===== src/rtl/rc_accum.sv =====
// rc_accum: reservoir pre-activation accumulator feeding the tanh neuron stage.
// Builds NO signed dot products over an NH-beat frame; a held output buffer lets the next frame accumulate meanwhile.
module rc_accum #(
  parameter  int NO = 8,
  parameter  int NH = 64,
  parameter  int WS = 8,
  parameter  int WR = 8,
  localparam int CW = $clog2(NH),
  localparam int WA = CW - 1 + WS + WR
) (
  input  logic                iCLK,
  input  logic                iRST,
  input  logic                iValid_AS_RcWeight,
  output logic                oReady_AS_RcWeight,
  input  logic [WR+NO*WS-1:0] iData_AS_RcWeight,
  output logic                oValid_BM_DeRcAccum,
  input  logic                iReady_BM_DeRcAccum,
  output logic [NO*WA-1:0]    oData_BM_DeRcAccum
);

  logic [CW-1:0]         cnt_q, cnt_d;
  logic [NO-1:0][WA-1:0] acc_q, acc_d;
  logic [NO-1:0][WA-1:0] obuf_q, obuf_d;
  logic                  full_q, full_d;

  logic                  last_beat, beat_acc, out_xfer;
  logic signed [WA-1:0]  x_ext;
  logic signed [WA-1:0]  w_ext [NO];
  logic [NO-1:0][WA-1:0] prod;

  assign last_beat = (cnt_q == CW'(NH - 1));
  // Only a frame-closing beat must wait, and only while the previous result is still unclaimed.
  assign oReady_AS_RcWeight  = !(last_beat && full_q && !iReady_BM_DeRcAccum);
  assign beat_acc            = iValid_AS_RcWeight && oReady_AS_RcWeight;
  assign out_xfer            = full_q && iReady_BM_DeRcAccum;
  assign oValid_BM_DeRcAccum = full_q;
  assign oData_BM_DeRcAccum  = obuf_q;

  // Operands widened to WA first, so the product lands sign-extended and sums wrap modulo 2^WA.
  always_comb begin
    x_ext = WA'($signed(iData_AS_RcWeight[WR-1:0]));
    for (int i = 0; i < NO; i++) begin
      w_ext[i] = WA'($signed(iData_AS_RcWeight[WR+i*WS +: WS]));
      prod[i]  = x_ext * w_ext[i];
    end
  end

  // NOTE: every signal written here gets its hold value first, so no path can leave it unassigned and infer a latch.
  always_comb begin
    cnt_d  = cnt_q;
    acc_d  = acc_q;
    obuf_d = obuf_q;
    full_d = full_q;

    if (out_xfer) begin
      full_d = 1'b0;
    end

    // A closing beat re-arms full even when the old result leaves on the same edge.
    if (beat_acc) begin
      if (last_beat) begin
        for (int i = 0; i < NO; i++) begin
          obuf_d[i] = acc_q[i] + prod[i];
        end
        acc_d  = '0;
        cnt_d  = '0;
        full_d = 1'b1;
      end else begin
        for (int i = 0; i < NO; i++) begin
          acc_d[i] = acc_q[i] + prod[i];
        end
        cnt_d = cnt_q + CW'(1);
      end
    end
  end

  // NOTE: state registers use non-blocking assignments so every flop samples pre-edge values.
  always_ff @(posedge iCLK) begin
    if (iRST) begin
      cnt_q  <= '0;
      acc_q  <= '0;
      obuf_q <= '0;
      full_q <= 1'b0;
    end else begin
      cnt_q  <= cnt_d;
      acc_q  <= acc_d;
      obuf_q <= obuf_d;
      full_q <= full_d;
    end
  end

endmodule


===== config.mk =====
export PLATFORM = asap7
export DESIGN_NAME = rc_accum
export DESIGN_NICKNAME = d
export VERILOG_FILES = /design/src/rtl/rc_accum.sv
export SDC_FILE = /design/constraint.sdc
export NUM_CORES = 2
export LEC_CHECK = 0
export ABC_CLOCK_PERIOD_IN_PS = 1030
export BUFFER_PORTS_ARGS = -buffer_cell BUFx4_ASAP7_75t_R
export CORE_MARGIN = 1.2
export CORE_UTILIZATION = 63
export CORNER = BC
export CTS_CLUSTER_SIZE = 16
export DETAILED_ROUTE_END_ITERATION = 12
export PLACE_DENSITY_LB_ADDON = 0.25
export SYNTH_ARGS = -nofsm -noshare
export SYNTH_HDL_FRONTEND = slang
export SYNTH_SLANG_ARGS = --single-unit

===== constraint.sdc =====
# times in ps, capacitances in fF
create_clock -name iCLK -period 1030 [get_ports iCLK]
set_clock_uncertainty 15 [all_clocks]
set_input_delay 51.5 -clock iCLK [delete_from_list [all_inputs] [get_ports iCLK]]
set_output_delay 51.5 -clock iCLK [all_outputs]
set_load 1 [all_outputs]

== After elaboration in Yosys (flattened, before gate mapping) ==
Cells that the tools add are included.

* Add/sub/neg operators: 9
* Multipliers: 8
* Equality and inequality tests: 1
* Multiplexer cells: 5
* Reductions and logical operators: 7

{| class="wikitable"
|+ Operator list
! operator !! number
|-
| $add 21x21->21 || 8
|-
| $mux 168 || 1
|-
| $mul 8x8->16 || 8
|-
| $add 6x1->6 const B || 1
|-
| $eq 6x6->1 const B || 1
|-
| $mux 6 || 1
|-
| $logic_and 1x1->1 || 4
|-
| $mux 1 || 3
|-
| $logic_not 1->1 || 2
|-
| $reduce_and 2->1 || 1
|}

* Register bits: 343
* Input bits: 76
* Output and inout port bits: 170
* Word-level logic and storage cells: 48

== Longest topological paths before layout ==
* Depth in word-level cells: 6
* Mapped depth: 30
* Gate-level depth less buffers: 23

== Worst setup path after synthesis ==
OpenSTA, ideal clock, no wires.

* Path type: input to register
* Start: in iData_AS_RcWeight[7]
* End: reg obuf_q, in the netlist oData_BM_DeRcAccum[20]
* Arrival: 745.9 ps
* Required time: 999.9 ps
* Slack: 254.1 ps
* Stages on the path: 28
* Path buffers: 7
* Cell sequence: BUFx3 -> BUFx3 -> BUFx3 -> BUFx2 -> BUFx2 -> BUFx2 -> BUFx2 -> AND2x2 -> FAx1 -> INVx1 -> FAx1 -> INVx1 -> FAx1 -> INVx1 -> FAx1 -> OA211x2 -> AO21x1 -> OA22x2 -> OA22x2 -> XNOR2x2 -> OR2x2 -> OA211x2 -> OR5x1 -> MAJx2 -> MAJx2 -> AOI22x1 -> XNOR2x2 -> OA21x2

* Longest elaborated chain between the ends: 2

{| class="wikitable"
|+ RTL lines
! item !! RTL line !! RTL
|-
| from (decl) || 15 || <nowiki>input logic [WR+NO*WS-1:0] iData_AS_RcWeight,</nowiki>
|-
| $mul 8x8->16 || 44 || <nowiki>prod[i] = x_ext * w_ext[i];</nowiki>
|-
| $add 21x21->21 || 63 || <nowiki>obuf_d[i] = acc_q[i] + prod[i];</nowiki>
|-
| to (signal assigned) || 87 || <nowiki>obuf_q <= obuf_d;</nowiki>
|-
| to (decl) || 23 || <nowiki>logic [NO-1:0][WA-1:0] obuf_q, obuf_d;</nowiki>
|}

Every way passes these cells.
A chain may end at the register's enable or synchronous reset.

== Worst setup path after layout ==
* Start: in iData_AS_RcWeight[0]
* End: reg obuf_q, in the netlist oData_BM_DeRcAccum[103]

The elaborated chain is that of the path after synthesis.

==> impl_metrics.json <==
{
  "die_h_um": 33.1,
  "syn2layout_area_growth_pct": 3.42,
  "reg2reg_depth": 11,
  "min_from": "iData_AS_RcWeight[40]",
  "ios": 246,
  "placed_area_um2": 606,
  "p_int_w": 0.00384,
  "clkSinkCount": 343,
  "p_sw_frac": 0.428,
  "power_frac_seq": 0.115,
  "rrSetupSlack_ps": 460,
  "final_util": 0.657,
  "status": "complete, but fails checks",
  "p_switching_w": 0.00288,
  "r2r-end": "oData_BM_DeRcAccum[152]$_SDFFE_PP0P_",
  "final_cell_mix": "INVx1, AND2x2, XNOR2x2",
  "insertion_delay_ps": 75,
  "htree_num_levels": 1,
  "numCtsBuffers": 25,
  "syn_nets": 5460,
  "clkPwrFrac": 0.060,
  "die-width_um": 33.1,
  "power_density_nw_per_um2": 10900,
  "n_fill_cell": 5042,
  "relSlewSlack": -0.122,
  "final_common_cell": "INVx1",
  "regToRegStartpoint": "cnt_q[3]$_SDFFE_PP0P_",
  "crit_chain": "BUFx4, INVx1, AND2x2, FAx1, INVx1, FAx1, INVx1, FAx1, INVx1, FAx1, AND2x2, MAJx2, OR4x1, OA211x2, XNOR2x2, AO21x1, OA22x2, MAJx2, MAJx2, OR3x1, NAND2x1, XNOR2x2, OA211x2",
  "placeableCoreArea_um2": 936,
  "grt_setup_unrepaired": "false",
  "finalHoldViolations": 0,
  "ys_types": 50,
  "slew_viol_final": 78,
  "vias": 41700,
  "fp-row-count": 113,
  "period_needed_ps": 732,
  "drt_iter0_markers": 1155,
  "max_freq_mhz": 1370,
  "syn_inst": 5000,
  "syn_avg_cell_area_um2": 0.119,
  "first_pass_iters": 5,
  "period_share": 0.711,
  "via_per_inst": 7.93,
  "cts_setup_buffers": 0,
  "hold_class": "primary input to flop",
  "hold_end": "acc_q[84]$_SDFFE_PP0P_",
  "drc": 0,
  "ys.flop_type": "DFFHQNx1",
  "synthArstFlopShare": 0,
  "netlist_area_um2": 595,
  "crit_buf_inv": 5,
  "critical_path_class": "primary input to flop",
  "worst_pin_slew_ps": 359,
  "design.die.area_um2": 1100,
  "p_comb_frac": 0.825,
  "setup_viol": 0,
  "post-dp-hpwl_mm": 9.85,
  "numPortBuffers": 245,
  "critical_path.slowest_cell": "FAx1",
  "drive_above_1_share": 0.439,
  "clk_pin_slew_ps": 13,
  "ys_ff_latch": 343,
  "cts_root_buf": "BUFx8",
  "cap_violations": 0,
  "gp_congestion": 0.596,
  "ys_seq_area_frac": 0.168,
  "cts_buffer_depth": 3,
  "grt_pass1_vias": 37500,
  "path_delay_family": "adder cells",
  "power_w": 0.00672,
  "grt_pass1_wl_mm": 20.2,
  "postRouteAntennaNets": 0,
  "critPathMaxFanout": 77,
  "hold_depth": 3,
  "critPathLaunchType": "primary input",
  "grtUsageTotal": 0.140,
  "wire_per_inst_um": 2.48,
  "fin_tns_setup_ps": 0,
  "nNetsFinal": 5441,
  "wirelength_mm": 13.0,
  "violations": "max-slew violations",
  "crit_path_end_kind": "flop",
  "p_leak_nw": 459,
  "grt_max_degree": 157,
  "diodes": 0,
  "slowest_delay_ps": 101,
  "vdd_ir_drop_max_mv": 4.42,
  "cts_tree": "done",
  "cp.required_ps": 1081,
  "yosys_warnings": 1,
  "crit_arrival_ps": 783,
  "cts-resized-gates": 0,
  "start_util": 0.635,
  "final_area_um2": 615,
  "gr-total-overflow": 0
}
timing repair:
item / in CTS / in global routing
endpoints found under the setup margin: 0 / 0
hold endpoints to repair: 7 / 0
hold buffers: 3 / 0
per-stage QoR:
step | hold slack [ps] | setup slack, ps | instances
finish | 8.49 | 298 | 5264
floorplan | 19.0 | 254 | 5000
CTS | 5.64 | 320 | 5263
detailed placement | 19.9 | 237 | 5233
global placement | 19.6 | 246 | 5233
global route | 5.10 | 282 | 5264
metal layers:
| layer | track usage | wire, um |
|---|---|---|
| M2 | 0.349 | 4640 |
| M3 | 0.269 | 6070 |
| M4 | 0.0488 | 2060 |
| M5 | 0.0188 | 261 |
| M6 | 0 | 4 |
| M7 | 0 | 0 |
power groups by stage:
stage	sequential, W	combinational, W	clock (W)
final	0.000773	0.00554	0.000406
after global routing	0.000780	0.00575	0.000422
after floorplan	0.000758	0.00506	0
after global placement	0.000787	0.00547	0
after CTS	0.000773	0.00553	0.000408
after detailed placement	0.000789	0.00552	0
area by class of cell:
cell class | instances | area [um^2] | share of cell area
Clock buffer | 26 | 7.81 | 0.0127
Clock inverter | 1 | 0.102 | 0.000166
Inverter | 828 | 36.3 | 0.0591
Multi-Input combinational cell | 3519 | 435 | 0.708
Sequential cell | 343 | 100 | 0.163
Tap cell | 283 | 8.25 | 0.0134
Timing Repair Buffer | 264 | 27.0 | 0.0440
synth_stat cells, drive strengths merged, types with 10 or more instances:
cell    count  share of area
AND2      595          0.088
AND3      130          0.019
AND4       52         0.0089
AND5       13         0.0026
AO21      151          0.022
AO22       21         0.0046
AO221      24         0.0059
AO32       84          0.016
AOI21      70          0.014
AOI211     15         0.0044
AOI22      15         0.0037
BUF       310          0.039
DFFHQN    343           0.17
FA        384           0.13
INV       828          0.061
MAJ       150          0.033
NAND2     302          0.045
NAND3      12         0.0032
NOR2      121          0.018
OA21      153          0.026
OA211     186          0.036
OA22       26         0.0064
OA222      10         0.0029
OA31       15         0.0055
OAI21      62          0.012
OAI22      50          0.012
OR2       135          0.020
OR3        78          0.011
OR4        26         0.0045
OR5        12         0.0024
XNOR2     507           0.14
XOR2       86          0.023
worst reg2reg max path, stage by stage (launching register included):
cell	delay, ps
DFFHQNx1	45
OR3x1	19
OR4x1	21
OR3x1	36
NAND2x2	57
OR3x1	53
OR3x4	69
BUFx6f	50
BUFx16f	68
OR3x1	99
OA21x2	15
NOR2x1	8
logic make-up after synthesis:
logic type | after synthesis | synth area share
simple gates | 1482 | 0.224
xor+xnor | 593 | 0.160
buf+inv | 1138 | 0.0999
fa+ha+maj | 534 | 0.165
flops | 343 | 0.168
compound gates | 910 | 0.183
worst max-delay path by stage:
stage,from,endpoint,cells past startpoint
2_1_floorplan,iData_AS_RcWeight[7],oData_BM_DeRcAccum[20]$_SDFFE_PP0P_,28
3_3_place_gp,iData_AS_RcWeight[0],oData_BM_DeRcAccum[103]$_SDFFE_PP0P_,23
3_5_place_dp,iData_AS_RcWeight[0],oData_BM_DeRcAccum[103]$_SDFFE_PP0P_,23
4_1_cts,iData_AS_RcWeight[0],oData_BM_DeRcAccum[103]$_SDFFE_PP0P_,23
5_1_grt,iData_AS_RcWeight[0],oData_BM_DeRcAccum[103]$_SDFFE_PP0P_,23
6_report,iData_AS_RcWeight[0],oData_BM_DeRcAccum[103]$_SDFFE_PP0P_,23
sequential cells by signal, summed over array words and instances (netlist names):
name and count:
cnt_q 6, acc_q 168, oValid_BM_DeRcAccum 1, oData_BM_DeRcAccum 168
No activity file was read; power rests on OpenSTA's default activity.
